`src/rtl/spi_flash_pkg.sv`:
```
// ============================================================================
//  Package     : spi_flash_pkg
//  Description : Shared opcodes, command encodings, FSM state type and helper
//                functions for the SPI serial-flash command sequencer.
//  Revision    : 1.0 - initial release
// ============================================================================
`default_nettype none

package spi_flash_pkg;

  // Flash opcodes shifted out in the command phase
  localparam logic [7:0] OP_RDID = 8'h9F;
  localparam logic [7:0] OP_RDSR = 8'h05;
  localparam logic [7:0] OP_READ = 8'h03;

  // Host-side cmd_op encodings
  localparam logic [1:0] CMD_RDID = 2'd0;
  localparam logic [1:0] CMD_RDSR = 2'd1;
  localparam logic [1:0] CMD_READ = 2'd2;
  localparam logic [1:0] CMD_RSVD = 2'd3;

  // Fixed data-phase lengths; nine bits so a 256-byte READ fits too
  localparam logic [8:0] RDID_BYTES = 9'd3;
  localparam logic [8:0] RDSR_BYTES = 9'd1;

  typedef enum logic [2:0] {
    ST_IDLE     = 3'd0,
    ST_CS_SETUP = 3'd1,
    ST_CMD      = 3'd2,
    ST_ADDR     = 3'd3,
    ST_DATA     = 3'd4,
    ST_CS_HOLD  = 3'd5
  } state_t;

  // Opcode byte for a (non-reserved) command encoding
  function automatic logic [7:0] opcode_of(input logic [1:0] op);
    case (op)
      CMD_RDID: opcode_of = OP_RDID;
      CMD_RDSR: opcode_of = OP_RDSR;
      default:  opcode_of = OP_READ;
    endcase
  endfunction

  // Number of data-phase bytes; READ length is carried as count-minus-one
  function automatic logic [8:0] data_bytes(input logic [1:0] op, input logic [7:0] len);
    case (op)
      CMD_RDID: data_bytes = RDID_BYTES;
      CMD_RDSR: data_bytes = RDSR_BYTES;
      default:  data_bytes = {1'b0, len} + 9'd1;
    endcase
  endfunction

endpackage

`default_nettype wire

```
`src/rtl/spi_flash_seq.sv`:
```
// ============================================================================
//  Module      : spi_flash_seq
//  Description : SPI serial-flash command sequencer. Accepts RDID / RDSR /
//                READ requests, drives a byte-level shift engine through a
//                start/done handshake, owns chip select and streams received
//                data bytes back to the host.
//  Revision    : 1.0 - initial release
// ============================================================================
`default_nettype none

module spi_flash_seq
  import spi_flash_pkg::*;
#(
  parameter int CS_GAP = 2
) (
  input  logic        clk,
  input  logic        reset,
  input  logic        cmd_valid,
  output logic        cmd_ready,
  input  logic [1:0]  cmd_op,
  input  logic [23:0] cmd_addr,
  input  logic [7:0]  cmd_len,
  output logic        rx_valid,
  output logic [7:0]  rx_data,
  output logic        cmd_done,
  output logic        cmd_err,
  output logic        SPICS_N,
  output logic        xfer_start,
  output logic [7:0]  xfer_tx,
  input  logic        xfer_done,
  input  logic [7:0]  xfer_rx
);

  // Last count value of a chip-select guard interval
  localparam logic [15:0] GAP_LAST = 16'(CS_GAP - 1);

  state_t      state, state_n;
  logic [1:0]  op_q, op_n;
  logic [23:0] addr_q, addr_n;
  logic [7:0]  len_q, len_n;
  logic [15:0] gap_cnt, gap_cnt_n;
  logic [8:0]  byte_cnt, byte_cnt_n;
  logic        busy, busy_n;
  logic        cs_n_n;
  logic        xfer_start_n;
  logic [7:0]  xfer_tx_n;
  logic        rx_valid_n;
  logic [7:0]  rx_data_n;
  logic        cmd_done_n;
  logic        cmd_err_n;
  logic [8:0]  data_last;

  // A request is only taken while nothing else is in flight
  assign cmd_ready = (state == ST_IDLE);

  // Index of the final data-phase byte for the latched command
  assign data_last = data_bytes(op_q, len_q) - 9'd1;

  // Next-state and next-output logic; every transfer state issues one byte
  // when idle and retires it on xfer_done, so only one byte is ever pending
  always_comb begin
    state_n      = state;
    op_n         = op_q;
    addr_n       = addr_q;
    len_n        = len_q;
    gap_cnt_n    = gap_cnt;
    byte_cnt_n   = byte_cnt;
    busy_n       = busy;
    cs_n_n       = SPICS_N;
    xfer_start_n = 1'b0;
    xfer_tx_n    = xfer_tx;
    rx_valid_n   = 1'b0;
    rx_data_n    = rx_data;
    cmd_done_n   = 1'b0;
    cmd_err_n    = 1'b0;

    case (state)
      ST_IDLE: begin
        if (cmd_valid) begin
          op_n   = cmd_op;
          addr_n = cmd_addr;
          len_n  = cmd_len;
          if (cmd_op == CMD_RSVD) begin
            cmd_err_n = 1'b1;
          end else begin
            cs_n_n    = 1'b0;
            gap_cnt_n = 16'd0;
            state_n   = ST_CS_SETUP;
          end
        end
      end

      ST_CS_SETUP: begin
        if (gap_cnt == GAP_LAST) begin
          gap_cnt_n  = 16'd0;
          byte_cnt_n = 9'd0;
          state_n    = ST_CMD;
        end else begin
          gap_cnt_n = gap_cnt + 16'd1;
        end
      end

      ST_CMD: begin
        if (!busy) begin
          xfer_start_n = 1'b1;
          xfer_tx_n    = opcode_of(op_q);
          busy_n       = 1'b1;
        end else if (xfer_done) begin
          busy_n     = 1'b0;
          byte_cnt_n = 9'd0;
          state_n    = (op_q == CMD_READ) ? ST_ADDR : ST_DATA;
        end
      end

      ST_ADDR: begin
        if (!busy) begin
          xfer_start_n = 1'b1;
          busy_n       = 1'b1;
          case (byte_cnt[1:0])
            2'd0:    xfer_tx_n = addr_q[23:16];
            2'd1:    xfer_tx_n = addr_q[15:8];
            default: xfer_tx_n = addr_q[7:0];
          endcase
        end else if (xfer_done) begin
          busy_n = 1'b0;
          if (byte_cnt == 9'd2) begin
            byte_cnt_n = 9'd0;
            state_n    = ST_DATA;
          end else begin
            byte_cnt_n = byte_cnt + 9'd1;
          end
        end
      end

      ST_DATA: begin
        if (!busy) begin
          xfer_start_n = 1'b1;
          xfer_tx_n    = 8'h00;
          busy_n       = 1'b1;
        end else if (xfer_done) begin
          busy_n     = 1'b0;
          rx_data_n  = xfer_rx;
          rx_valid_n = 1'b1;
          if (byte_cnt == data_last) begin
            byte_cnt_n = 9'd0;
            gap_cnt_n  = 16'd0;
            state_n    = ST_CS_HOLD;
          end else begin
            byte_cnt_n = byte_cnt + 9'd1;
          end
        end
      end

      ST_CS_HOLD: begin
        // CS_GAP low cycles, then one cycle with CS high and cmd_done,
        // so cmd_ready only rises after the completion pulse
        if (gap_cnt == GAP_LAST) begin
          cs_n_n     = 1'b1;
          cmd_done_n = 1'b1;
          gap_cnt_n  = gap_cnt + 16'd1;
        end else if (gap_cnt > GAP_LAST) begin
          gap_cnt_n = 16'd0;
          state_n   = ST_IDLE;
        end else begin
          gap_cnt_n = gap_cnt + 16'd1;
        end
      end

      default: begin
        cs_n_n  = 1'b1;
        busy_n  = 1'b0;
        state_n = ST_IDLE;
      end
    endcase
  end

  // State, datapath and registered outputs; reset parks chip select high
  always_ff @(posedge clk) begin
    if (reset) begin
      state      <= ST_IDLE;
      op_q       <= 2'd0;
      addr_q     <= 24'd0;
      len_q      <= 8'd0;
      gap_cnt    <= 16'd0;
      byte_cnt   <= 9'd0;
      busy       <= 1'b0;
      SPICS_N    <= 1'b1;
      xfer_start <= 1'b0;
      xfer_tx    <= 8'h00;
      rx_valid   <= 1'b0;
      rx_data    <= 8'h00;
      cmd_done   <= 1'b0;
      cmd_err    <= 1'b0;
    end else begin
      state      <= state_n;
      op_q       <= op_n;
      addr_q     <= addr_n;
      len_q      <= len_n;
      gap_cnt    <= gap_cnt_n;
      byte_cnt   <= byte_cnt_n;
      busy       <= busy_n;
      SPICS_N    <= cs_n_n;
      xfer_start <= xfer_start_n;
      xfer_tx    <= xfer_tx_n;
      rx_valid   <= rx_valid_n;
      rx_data    <= rx_data_n;
      cmd_done   <= cmd_done_n;
      cmd_err    <= cmd_err_n;
    end
  end

endmodule

`default_nettype wire

```
`config.mk`:
```
export PLATFORM = asap7
export DESIGN_NAME = spi_flash_seq
export DESIGN_NICKNAME = d
export VERILOG_FILES = /design/src/rtl/spi_flash_pkg.sv /design/src/rtl/spi_flash_seq.sv
export SDC_FILE = /design/constraint.sdc
export NUM_CORES = 1
export LEC_CHECK = 0
export ABC_AREA = 1
export BUFFER_PORTS_ARGS = -buffer_cell BUFx2_ASAP7_75t_R
export CORE_ASPECT_RATIO = 0.9
export CORE_MARGIN = 1
export CORE_UTILIZATION = 44
export CORNER = TC
export DETAILED_ROUTE_END_ITERATION = 10
export MAX_ROUTING_LAYER = M5
export PLACE_DENSITY = 0.62
export SYNTH_ARGS = -nofsm -noshare
export SYNTH_HDL_FRONTEND = slang
export SYNTH_SLANG_ARGS = --single-unit
```
`constraint.sdc`:
```
# times in ps, capacitances in fF
create_clock -name clk -period 550 [get_ports clk]
set_input_delay 27.5 -clock clk [delete_from_list [all_inputs] [get_ports clk]]
set_output_delay 27.5 -clock clk [all_outputs]
set_load 2 [all_outputs]
```
`asap7_excerpts/config.mk`:
```
# Some lines of asap7/config.mk
# A value set with ?= is a default, which the design's own settings replace.
export DONT_USE_CELLS          = *x1p*_ASAP7* *xp*_ASAP7*
export DONT_USE_CELLS          += SDF* ICG*
export MIN_ROUTING_LAYER       ?= M2
export MIN_CLK_ROUTING_LAYER   ?= M4
export MAX_ROUTING_LAYER       ?= M7
```
`asap7_excerpts/tech.lef`:
```
# Some lines of asap7/lef/asap7_tech_1x_201209.lef
LAYER M2
  TYPE ROUTING ;
  DIRECTION HORIZONTAL ;
  WIDTH 0.018 ;
  PITCH 0.045 0.036 ;
END M2
LAYER M3
  TYPE ROUTING ;
  DIRECTION VERTICAL ;
  PITCH 0.036 ;
  WIDTH 0.018 ;
END M3
LAYER M4
  TYPE ROUTING ;
  DIRECTION HORIZONTAL ;
  PITCH 0.048 ;
  WIDTH 0.024 ;
END M4
LAYER M5
  TYPE ROUTING ;
  DIRECTION VERTICAL ;
  PITCH 0.048 ;
  WIDTH 0.024 ;
END M5
LAYER M6
  TYPE ROUTING ;
  DIRECTION HORIZONTAL ;
  PITCH 0.064 ;
  WIDTH 0.032 ;
END M6
LAYER M7
  TYPE ROUTING ;
  DIRECTION VERTICAL ;
  PITCH 0.064 ;
  WIDTH 0.032 ;
  TYPE ROUTING ;
  DIRECTION VERTICAL ;
END M7
# Some lines of asap7/lef/asap7sc7p5t_28_R_1x_220121a.lef
SITE asap7sc7p5t
  CLASS CORE ;
  SIZE 0.054 BY 0.270 ;
END asap7sc7p5t
```
`asap7_excerpts/setRC.tcl`:
```
# Some lines of asap7/setRC.tcl
# kohm/um and fF/um, for estimates until the routed wires are extracted.
set_layer_rc -layer M2 -resistance 4.62311E-02 -capacitance 1.84542E-01
set_layer_rc -layer M3 -resistance 3.63251E-02 -capacitance 1.53955E-01
set_layer_rc -layer M4 -resistance 2.03083E-02 -capacitance 1.89434E-01
set_layer_rc -layer M5 -resistance 1.93005E-02 -capacitance 1.71593E-01
set_layer_rc -layer M6 -resistance 1.18619E-02 -capacitance 1.76146E-01
set_layer_rc -layer M7 -resistance 1.25311E-02 -capacitance 1.47030E-01
set_wire_rc -signal -resistance 3.23151E-02 -capacitance 1.73323E-01
set_wire_rc -clock -resistance 5.13971E-02 -capacitance 1.44549E-01
```
`asap7_excerpts/cells.lib`:
```
/* An excerpt, not the whole library; the values are those that the flow read. It holds, for a
   selection of cell families, the type with the most total area after synthesis. Some cells of the
   worst setup path after layout are included. Some of that path's arcs have their delay table, with
   only the index points near the path's slews and loads. Of an arc's conditions, only those that
   set its delay on the path are kept. Further tables are examples, with their first few index
   points only. Units and nominal conditions, the same in each file, are given once. Everything else
   is left out. */
/* asap7/lib/NLDM/asap7sc7p5t_AO_RVT_TT_nldm_211120.lib.gz */
library (asap7sc7p5t_AO_RVT_TT_nldm_211120) {
  delay_model : table_lookup;
  capacitive_load_unit (1,ff);
  leakage_power_unit : "1pW";
  time_unit : "1ps";
  voltage_unit : "1V";
  nom_temperature : 25;
  nom_voltage : 0.7;
  operating_conditions (PVT_0P7V_25C) {
    process : 1;
    temperature : 25;
    voltage : 0.7;
  }
  lu_table_template (delay_template_7x7_x1) {
    variable_1 : input_net_transition;
    variable_2 : total_output_net_capacitance;
  }
  cell (AO21x1_ASAP7_75t_R) {
    area : 0.08748;
    pin (Y) {
      direction : output;
      function : "(A1 * A2) + (B)";
      timing () {
        related_pin : "A1";
        timing_sense : positive_unate;
        timing_type : combinational;
        cell_rise (delay_template_7x7_x1) {
          index_1 ("10, 20, 40, 80");
          index_2 ("11.52, 23.04");
          values ( \
            "61.5235, 106.916", \
            "63.5969, 109.003", \
            "67.0603, 112.454", \
            "71.9463, 117.421" \
          );
        }
      }
    }
    pin (A1) {
      direction : input;
      capacitance : 0.556025;
    }
    pin (A2) {
      direction : input;
      capacitance : 0.57002;
    }
    pin (B) {
      direction : input;
      capacitance : 0.570737;
    }
  }
  cell (AOI21x1_ASAP7_75t_R) {
    area : 0.11664;
    leakage_power () {
      value : 126.959;
    }
    pin (Y) {
      direction : output;
      function : "(!A1 * !B) + (!A2 * !B)";
      timing () {
        related_pin : "A2";
        timing_sense : negative_unate;
        timing_type : combinational;
        cell_rise (delay_template_7x7_x1) {
          index_1 ("20, 40");
          index_2 ("0.72, 1.44");
          values ( \
            "14.1163, 17.1697", \
            "17.6764, 21.3561" \
          );
        }
      }
    }
    pin (A1) {
      direction : input;
      capacitance : 1.11252;
    }
    pin (A2) {
      direction : input;
      capacitance : 0.963289;
    }
    pin (B) {
      direction : input;
      capacitance : 1.13437;
    }
  }
}
/* asap7/lib/NLDM/asap7sc7p5t_INVBUF_RVT_TT_nldm_220122.lib.gz */
library (asap7sc7p5t_INVBUF_RVT_TT_nldm_211120) {
  lu_table_template (delay_template_7x7_x1) {
    variable_1 : input_net_transition;
    variable_2 : total_output_net_capacitance;
  }
  cell (INVx1_ASAP7_75t_R) {
    area : 0.04374;
    pin (Y) {
      direction : output;
      function : "!A";
      timing () {
        related_pin : "A";
        timing_sense : negative_unate;
        timing_type : combinational;
        cell_rise (delay_template_7x7_x1) {
          index_1 ("80, 160, 320");
          index_2 ("2.88, 5.76, 11.52");
          values ( \
            "38.7407, 54.3196, 77.9532", \
            "53.061, 74.7708, 106.1", \
            "72.259, 102.852, 146.785" \
          );
        }
      }
    }
    pin (A) {
      direction : input;
      capacitance : 0.619928;
    }
  }
}
/* asap7/lib/NLDM/asap7sc7p5t_OA_RVT_TT_nldm_211120.lib.gz */
library (asap7sc7p5t_OA_RVT_TT_nldm_211120) {
  lu_table_template (delay_template_7x7_x1) {
    variable_1 : input_net_transition;
    variable_2 : total_output_net_capacitance;
  }
  cell (OA21x2_ASAP7_75t_R) {
    area : 0.10206;
    leakage_power () {
      value : 177.822;
    }
    pin (Y) {
      direction : output;
      function : "(A1 * B) + (A2 * B)";
    }
    pin (A1) {
      direction : input;
      capacitance : 0.554684;
    }
    pin (A2) {
      direction : input;
      capacitance : 0.584891;
    }
    pin (B) {
      direction : input;
      capacitance : 0.572654;
    }
  }
  cell (OAI21x1_ASAP7_75t_R) {
    area : 0.11664;
    pin (Y) {
      direction : output;
      function : "(!A1 * !A2) + (!B)";
      timing () {
        related_pin : "B";
        timing_sense : negative_unate;
        timing_type : combinational;
        when : "(!A1 * A2)";
        cell_fall (delay_template_7x7_x1) {
          index_1 ("80, 160");
          index_2 ("0.72, 1.44");
          values ( \
            "20.6534, 25.3402", \
            "26.772, 32.9743" \
          );
        }
      }
    }
    pin (A1) {
      direction : input;
      capacitance : 1.1124;
    }
    pin (A2) {
      direction : input;
      capacitance : 0.952497;
    }
    pin (B) {
      direction : input;
      capacitance : 1.25069;
    }
  }
}
/* asap7/lib/NLDM/asap7sc7p5t_SEQ_RVT_TT_nldm_220123.lib */
library (asap7sc7p5t_SEQ_RVT_TT_nldm_220123) {
  lu_table_template (delay_template_7x7) {
    variable_1 : input_net_transition;
    variable_2 : total_output_net_capacitance;
  }
  power_lut_template (passive_power_template_7x1) {
    variable_1 : input_transition_time;
  }
  cell (DFFHQNx1_ASAP7_75t_R) {
    area : 0.2916;
    leakage_power () {
      value : 229.737;
    }
    pin (QN) {
      direction : output;
      function : "IQN";
      timing () {
        related_pin : "CLK";
        timing_sense : non_unate;
        timing_type : rising_edge;
        cell_fall (delay_template_7x7) {
          index_1 ("20, 40");
          index_2 ("2.88, 5.76, 11.52, 23.04");
          values ( \
            "63.9543, 76.3841, 97.0178, 135.181", \
            "69.5821, 82.014, 102.663, 140.816" \
          );
        }
      }
    }
    pin (CLK) {
      direction : input;
      capacitance : 0.474736;
      internal_power () {
        when : "(!D * !QN)";
        fall_power (passive_power_template_7x1) {
          index_1 ("5, 10");
          values ( \
            "0.573837, 0.570405" \
          );
        }
      }
    }
    pin (D) {
      direction : input;
      capacitance : 0.558822;
    }
    ff (IQN,IQNN) {
      clocked_on : "CLK";
      next_state : "!D";
    }
  }
}
/* asap7/lib/NLDM/asap7sc7p5t_SIMPLE_RVT_TT_nldm_211120.lib.gz */
library (asap7sc7p5t_SIMPLE_RVT_TT_nldm_211120) {
  lu_table_template (delay_template_7x7_x1) {
    variable_1 : input_net_transition;
    variable_2 : total_output_net_capacitance;
  }
  cell (NAND2x1_ASAP7_75t_R) {
    area : 0.08748;
    leakage_power () {
      value : 91.2355;
    }
    pin (Y) {
      direction : output;
      function : "(!A) + (!B)";
    }
    pin (A) {
      direction : input;
      capacitance : 0.990183;
    }
    pin (B) {
      direction : input;
      capacitance : 0.990331;
    }
  }
  cell (NAND3x1_ASAP7_75t_R) {
    area : 0.16038;
    pin (Y) {
      direction : output;
      function : "(!A) + (!B) + (!C)";
      timing () {
        related_pin : "B";
        timing_sense : negative_unate;
        timing_type : combinational;
        cell_rise (delay_template_7x7_x1) {
          index_1 ("20, 40");
          index_2 ("1.44, 2.88");
          values ( \
            "20.597, 26.4551", \
            "27.4735, 33.9196" \
          );
        }
      }
    }
    pin (A) {
      direction : input;
      capacitance : 1.29358;
    }
    pin (B) {
      direction : input;
      capacitance : 1.26033;
    }
    pin (C) {
      direction : input;
      capacitance : 1.208;
    }
  }
  cell (NOR2x1_ASAP7_75t_R) {
    area : 0.08748;
    leakage_power () {
      value : 82.0628;
    }
    pin (Y) {
      direction : output;
      function : "(!A * !B)";
      timing () {
        related_pin : "A";
        timing_sense : negative_unate;
        timing_type : combinational;
        cell_fall (delay_template_7x7_x1) {
          index_1 ("10, 20, 40, 80");
          index_2 ("1.44, 2.88");
          values ( \
            "12.9493, 17.715", \
            "16.4268, 21.2972", \
            "21.9899, 28.065", \
            "29.4085, 37.7984" \
          );
        }
      }
    }
    pin (A) {
      direction : input;
      capacitance : 1.00136;
    }
    pin (B) {
      direction : input;
      capacitance : 1.01718;
    }
  }
}
```
Word level (Yosys, flattened, before mapping)
Index checks and enable logic that the tools add are counted.
{"block": "word_totals", "latch_bits": 0, "ram_bits": 0, "out_inout_bits": 22, "mem_bits_ro": 0, "input_bits": 46, "elab_cells": 127, "reg_bits": 84, "mem_count": 0}
{"block": "op_classes", "shifts": 0, "eq_ne": 29, "bitwise": 7, "n_addsub": 4, "n_mul": 0, "order_cmp": 1, "reduce_logical": 20, "muxes": 52, "n_div": 0}
{"operator": "$mux W16", "n": 8}
{"operator": "$mux W9", "n": 9}
{"operator": "$pmux W16 S4", "n": 1}
{"operator": "$mux W3", "n": 14}
{"operator": "$pmux W9 S4", "n": 1}
{"operator": "$ne A2 B2 Y1 const B", "n": 17}
{"operator": "$pmux W8 S2", "n": 2}
{"operator": "$mux W8", "n": 3}
{"operator": "$pmux W8 S3", "n": 1}
{"operator": "$pmux W3 S6", "n": 1}
{"operator": "$pmux W9 S2", "n": 1}
{"operator": "$add A16 B1 Y16 const B", "n": 1}
{"operator": "$eq A16 B1 Y1 const B", "n": 1}
{"operator": "$gt A16 B1 Y1 const B", "n": 1}
{"operator": "$reduce_and A13 Y1", "n": 1}
{"operator": "$reduce_or A3 Y1", "n": 4}
{"operator": "$add A8 B1 Y9 const B", "n": 1}
{"operator": "$add A9 B1 Y9 const B", "n": 1}
{"operator": "$eq A9 B2 Y1 const B", "n": 1}
{"operator": "$eq A9 B9 Y1", "n": 1}
{"operator": "$mux W1", "n": 9}
{"operator": "$sub A9 B1 Y9 const B", "n": 1}
{"operator": "$reduce_and A4 Y1", "n": 2}
{"operator": "$reduce_and A8 Y1", "n": 1}
{"operator": "17 further kinds", "n": 30}

Logic depth before layout (Yosys ltp)
{"block": "depth", "ltp_word": 8, "depth_mapped": 11, "ltp_nobuf": 10}

Worst setup path before layout
OpenSTA, ideal clock, no wires.
{"block": "synth_timing", "path_type": "register to register", "startpoint": "reg state[2]", "endpoint": "reg byte_cnt[0]", "arrival_ps": 280.8, "setup_time_ps": 20.1, "path_stages_with_launch": 9, "path_buffers": 0, "required_ps": 529.9, "period_less_slack_ps": 300.9, "setup_slack_ps": 249.1, "path_cell_list": "DFFHQNx1 > INVx4 > NOR2x2 > AO21x2 > AND2x4 > NOR2x2 > NAND3x1 > AOI21x1 > OA21x2"}
{"block": "synth_between", "elab_chain_cells": 3, "elab_cells_between_ends": 14, "classes_between": "eq/ne (11); mux (1); reduce/logical (2)"}
{"element": "start: declaration", "line_no": "spi_flash_seq.sv:37", "text": "state_t state, state_n;"}
{"element": "start signal: assignment", "line_no": "spi_flash_seq.sv:195", "text": "state <= state_n;"}
{"element": "$eq A3 B3 Y1 (tied with other cells)", "line_no": "spi_flash_seq.sv:77", "text": "case (state)"}
{"element": "$reduce_bool A4 Y1 (no source line) or $ne A2 B2 Y1 (tied branches)"}
{"element": "$reduce_and A8 Y1 (no source line)"}
{"element": "end signal: assignment", "line_no": "spi_flash_seq.sv:200", "text": "byte_cnt <= byte_cnt_n;"}
{"element": "end: declaration", "line_no": "spi_flash_seq.sv:42", "text": "logic [8:0] byte_cnt, byte_cnt_n;"}
Several ways; a longest one is shown, not always the timed one.
A chain may end at the register's enable or synchronous reset.

Worst setup path in the final report
{"block": "layout_timing", "startpoint": "reg byte_cnt[1]", "endpoint": "reg gap_cnt[10]"}
{"block": "layout_between", "elab_chain_cells": 3}
{"element": "$eq A9 B9 Y1", "line_no": "spi_flash_seq.sv:144", "text": "if (byte_cnt == data_last) begin"}
{"element": "$ne A2 B2 Y1 (no source line)"}
{"element": "$reduce_and A6 Y1 (no source line)"}
{"element": "end signal: assignment", "line_no": "spi_flash_seq.sv:199", "text": "gap_cnt <= gap_cnt_n;"}
{"element": "end: declaration", "line_no": "spi_flash_seq.sv:41", "text": "logic [15:0] gap_cnt, gap_cnt_n;"}
No other way between the ends.

The excerpt's cells in the synthesized netlist
{"cell": "DFFHQNx1", "n": 84, "total_area_um2": 24.494}
{"cell": "NAND2x1", "n": 90, "total_area_um2": 7.873}
{"cell": "OA21x2", "n": 48, "total_area_um2": 4.899}
{"cell": "AOI21x1", "n": 33, "total_area_um2": 3.849}
{"cell": "NOR2x1", "n": 38, "total_area_um2": 3.324}
{"cell": "INVx1", "n": 75, "total_area_um2": 3.280}
{"cell": "AO21x1", "n": 30, "total_area_um2": 2.624}
{"cell": "NAND3x1", "n": 10, "total_area_um2": 1.604}
{"cell": "OAI21x1", "n": 12, "total_area_um2": 1.400}
{"cell": "other types (21)", "n": 138, "total_area_um2": 15.178}
{"cell": "total", "n": 558, "total_area_um2": 68.526}

Slew, load and delay along the final worst setup path
Loads are pin plus wire capacitance. Wire resistance can move a delay away from a plain table lookup.
{"block": "layout_path_start", "path_type": "register to register", "launch_clock_arrival_ps": 65.5}
{"cell": "DFFHQNx1", "arc": "CLK to QN", "edges": "rise to fall", "input_wire_delay_ps": 0.0, "input_transition_ps": 26.9, "output_load_fF": 10.42, "arc_delay_ps": 94.2}
{"cell": "INVx1", "arc": "A to Y", "edges": "fall to rise", "input_wire_delay_ps": 1.4, "input_transition_ps": 88.2, "output_load_fF": 11.37, "arc_delay_ps": 79.1}
{"cell": "OAI21x1", "arc": "B to Y", "edges": "rise to fall", "input_wire_delay_ps": 2.0, "input_transition_ps": 116.3, "output_load_fF": 1.05, "arc_delay_ps": 25.9}
{"cell": "NAND2x1", "arc": "B to Y", "edges": "fall to rise", "input_wire_delay_ps": 0.0, "input_transition_ps": 29.5, "output_load_fF": 1.16, "arc_delay_ps": 17.9}
{"cell": "NOR2x1", "arc": "A to Y", "edges": "rise to fall", "input_wire_delay_ps": 0.1, "input_transition_ps": 20.7, "output_load_fF": 1.93, "arc_delay_ps": 18.3}
{"cell": "NAND3x1", "arc": "B to Y", "edges": "fall to rise", "input_wire_delay_ps": 0.1, "input_transition_ps": 20.4, "output_load_fF": 2.13, "arc_delay_ps": 23.4}
{"cell": "AO21x1", "arc": "A1 to Y", "edges": "rise to rise", "input_wire_delay_ps": 0.4, "input_transition_ps": 33.2, "output_load_fF": 18.97, "arc_delay_ps": 92.8}
{"cell": "NAND2x1", "arc": "B to Y", "edges": "rise to fall", "input_wire_delay_ps": 3.3, "input_transition_ps": 180.0, "output_load_fF": 1.10, "arc_delay_ps": 23.6}
{"cell": "AOI21x1", "arc": "A2 to Y", "edges": "fall to rise", "input_wire_delay_ps": 0.1, "input_transition_ps": 35.4, "output_load_fF": 0.74, "arc_delay_ps": 16.9}
{"block": "layout_path_end", "arrival_ps": 465.1, "required_ps": 599.8, "setup_slack_ps": 134.7}

==> results.json <==
{
  "outcome": "finished clean",
  "syn_to_final_growth_pct": 17.3,
  "syn-num-nets": 604,
  "die_area_um2": 210,
  "powerDensity_nw_per_um2": 7760,
  "track_usage_pct": 10.5,
  "slew_headroom_pct": 25.5,
  "nFillCells": 791,
  "p_leak_nw": 73.1,
  "drtIter0Drc": 84,
  "final_nets": 722,
  "multi_input_area_um2": 38.4,
  "dp_hpwl_um": 962,
  "ys_warn_count": 1,
  "power.total_uw": 624,
  "synthCells": 558,
  "cts_tree": "done",
  "place_ws_ps": 138,
  "max_freq_mhz": 2410,
  "start_util_pct": 45.0,
  "tightest_slew_ps": 239,
  "viasPerCell": 6.45,
  "cp.arrival_ps": 465,
  "cts.sinks": 84,
  "avgSynthCellArea_um2": 0.123,
  "vias": 4938,
  "period_minus_slack_ps": 415,
  "pin_count": 68,
  "grt_pass1_wl_mm": 2.21,
  "gp_congestion": 0.605,
  "overflow": 0,
  "yosysUniqueCellTypes": 30,
  "crit_required_ps": 600,
  "syn_area_um2": 68.5,
  "setup_ws_ps": 135,
  "hold_viol_final": 0,
  "ys_ff_latch": 84,
  "cp-start-kind": "flip-flop",
  "clk_latency_ps": 66,
  "synth.top_cell.area_share_pct": 35.7,
  "root_buffer": "BUFx4",
  "detail_route.wl_per_cell_um": 1.75,
  "fp.coreArea_um2": 152,
  "seq_area_um2": 24.5,
  "cts_hold_buf": 60,
  "worstHoldPathType": "in2reg",
  "die_w_um": 15.2,
  "endpoint_kind": "flip-flop",
  "htreeDepth": 3,
  "cp_max_fo": 16,
  "grt_pass1_vias": 4846,
  "placementRows": 43,
  "wl_mm": 1.34,
  "cts_resized": 0,
  "drt-pass1-iter-count": 4,
  "cts_setup_buffers": 0,
  "synth_area_leader_cell": "DFFHQNx1",
  "cts_buffers": 9,
  "rsz0062_at_grt": "false",
  "setup_violations": 0,
  "clk_pin_slew_ps": 28,
  "antenna_left": 0,
  "io_buffers": 67,
  "tns_ps": 0,
  "grt_max_degree": 56,
  "cts_max_path_buffers": 2,
  "die_y_um": 13.8,
  "route.detailed.drc": 0,
  "setup.worst_path.class": "reg2reg",
  "drv_cap": 0,
  "period_share_pct": 75.5,
  "synth_area_leaders": "DFFHQNx1 (36%), NAND2x1 (11%), OA21x2 (7.1%), AOI21x1 (5.6%), NOR2x1 (4.9%)",
  "post_route_cells_drive_above_1_share_pct": 38.5,
  "ir_drop_v": 0.00270,
  "slew_viol_final": 0,
  "yosysSeqAreaShare_pct": 35.7,
  "n_antenna_cell": 0,
  "fin_skew_ps": 4.99
}
flip-flops by register name, summed over array words and instances (netlist names), 2 cells and up:
signal,count
gap_cnt,16
addr_q,24
xfer_tx,8
state,3
rx_data,8
len_q,8
byte_cnt,9
op_q,2
cell usage in the layout (no fill, tap or decap), drive strengths merged:
| cell | synthesis | final |
|---|---|---|
| XOR2 | 20 | 20 |
| AND5 | 1 | 1 |
| BUF | 24 | 142 |
| NOR2 | 41 | 41 |
| AOI211 | 3 | 3 |
| OA21 | 48 | 48 |
| NAND2 | 90 | 90 |
| AOI22 | 1 | 1 |
| NAND3 | 10 | 10 |
| OR5 | 1 | 1 |
| AND2 | 13 | 13 |
| AO21 | 31 | 31 |
| AND4 | 6 | 6 |
| OR4 | 2 | 2 |
| OA211 | 26 | 26 |
| OR3 | 17 | 17 |
| AOI221 | 2 | 2 |
| AND3 | 14 | 14 |
| AOI21 | 33 | 33 |
| INV | 79 | 83 |
| DFFHQN | 84 | 84 |
| OAI21 | 12 | 12 |
final cells by class:
class	instances	share of cell area (%)
multi-input cells	371	47.8
flip-flops and latches	84	30.5
repair buffers	131	11.9
inverters	79	4.44
well taps	86	3.12
clock buffers	11	1.83
clock inverters	4	0.453
synth_stat cells, drive strengths merged:
cell type / count
AOI211: 3
OR5: 1
XOR2: 20
NAND3: 10
AND5: 1
OA21: 48
AOI221: 2
OA211: 26
INV: 79
OR3: 17
DFFHQN: 84
AO21: 31
AND2: 13
AOI22: 1
AND3: 14
OAI21: 12
NAND2: 90
AND4: 6
AOI21: 33
OR4: 2
NOR2: 41
BUF: 24
metrics by stage:
step / instances / utilization, % / hold slack (ps) / area, um^2
6_report: 766 / 52.8 / 6.56 / 80.4
3_3_place_gp: 690 / 48.6 / 54.8 / 74.1
3_5_place_dp: 690 / 48.6 / 55.0 / 74.1
2_1_floorplan: 558 / - / 38.3 / 68.5
4_1_cts: 765 / 52.7 / 0.314 / 80.3
5_1_grt: 766 / 52.8 / 1.26 / 80.4
worst max-delay path: stages, from the launching register on:
cell	delay [ps]
DFFHQNx1	94
INVx1	79
OAI21x1	26
NAND2x1	18
NOR2x1	18
NAND3x1	23
AO21x1	93
NAND2x1	24
AOI21x1	17
cell families after synthesis:
logic type | after synthesis | synth area share [%]
buffers and inverters | 103 | 8.23
AOI/OAI and AO/OA | 156 | 24.8
and+or+nand+nor | 195 | 26.6
DFF | 84 | 35.7
xor gates and xnor gates | 20 | 4.68
final timing paths:
check | from | endpoint | slack, ps | depth (start not counted)
hold reg to reg | xfer_tx[3]$_SDFFE_PP0P_ | xfer_tx[3]$_SDFFE_PP0P_ | 59 | 1
hold / removal | cmd_addr[4] | addr_q[4]$_SDFFE_PP0P_ | 7 | 3
setup / recovery | byte_cnt[1]$_SDFFE_PP0P_ | gap_cnt[10]$_SDFFE_PP0P_ | 135 | 8
setup reg to reg | byte_cnt[1]$_SDFFE_PP0P_ | gap_cnt[10]$_SDFFE_PP0P_ | 135 | 8
per-layer routing:
metal	vias up	global-route usage [%]	wire length, um	part of all wire, %
M3	192	15.5	629	47
M6	0	-	0	0
M7	-	-	0	0
M5	0	1.99	40	3.0
M1	2062	-	-	-
M4	42	3.05	83	6.2
M2	2642	18.8	587	44
where the power goes:
group	switching, mW	internal (mW)
registers	0.0258	0.235
clock network	0.0663	0.0548
logic	0.138	0.104
(Power assumes the default switching activity.)
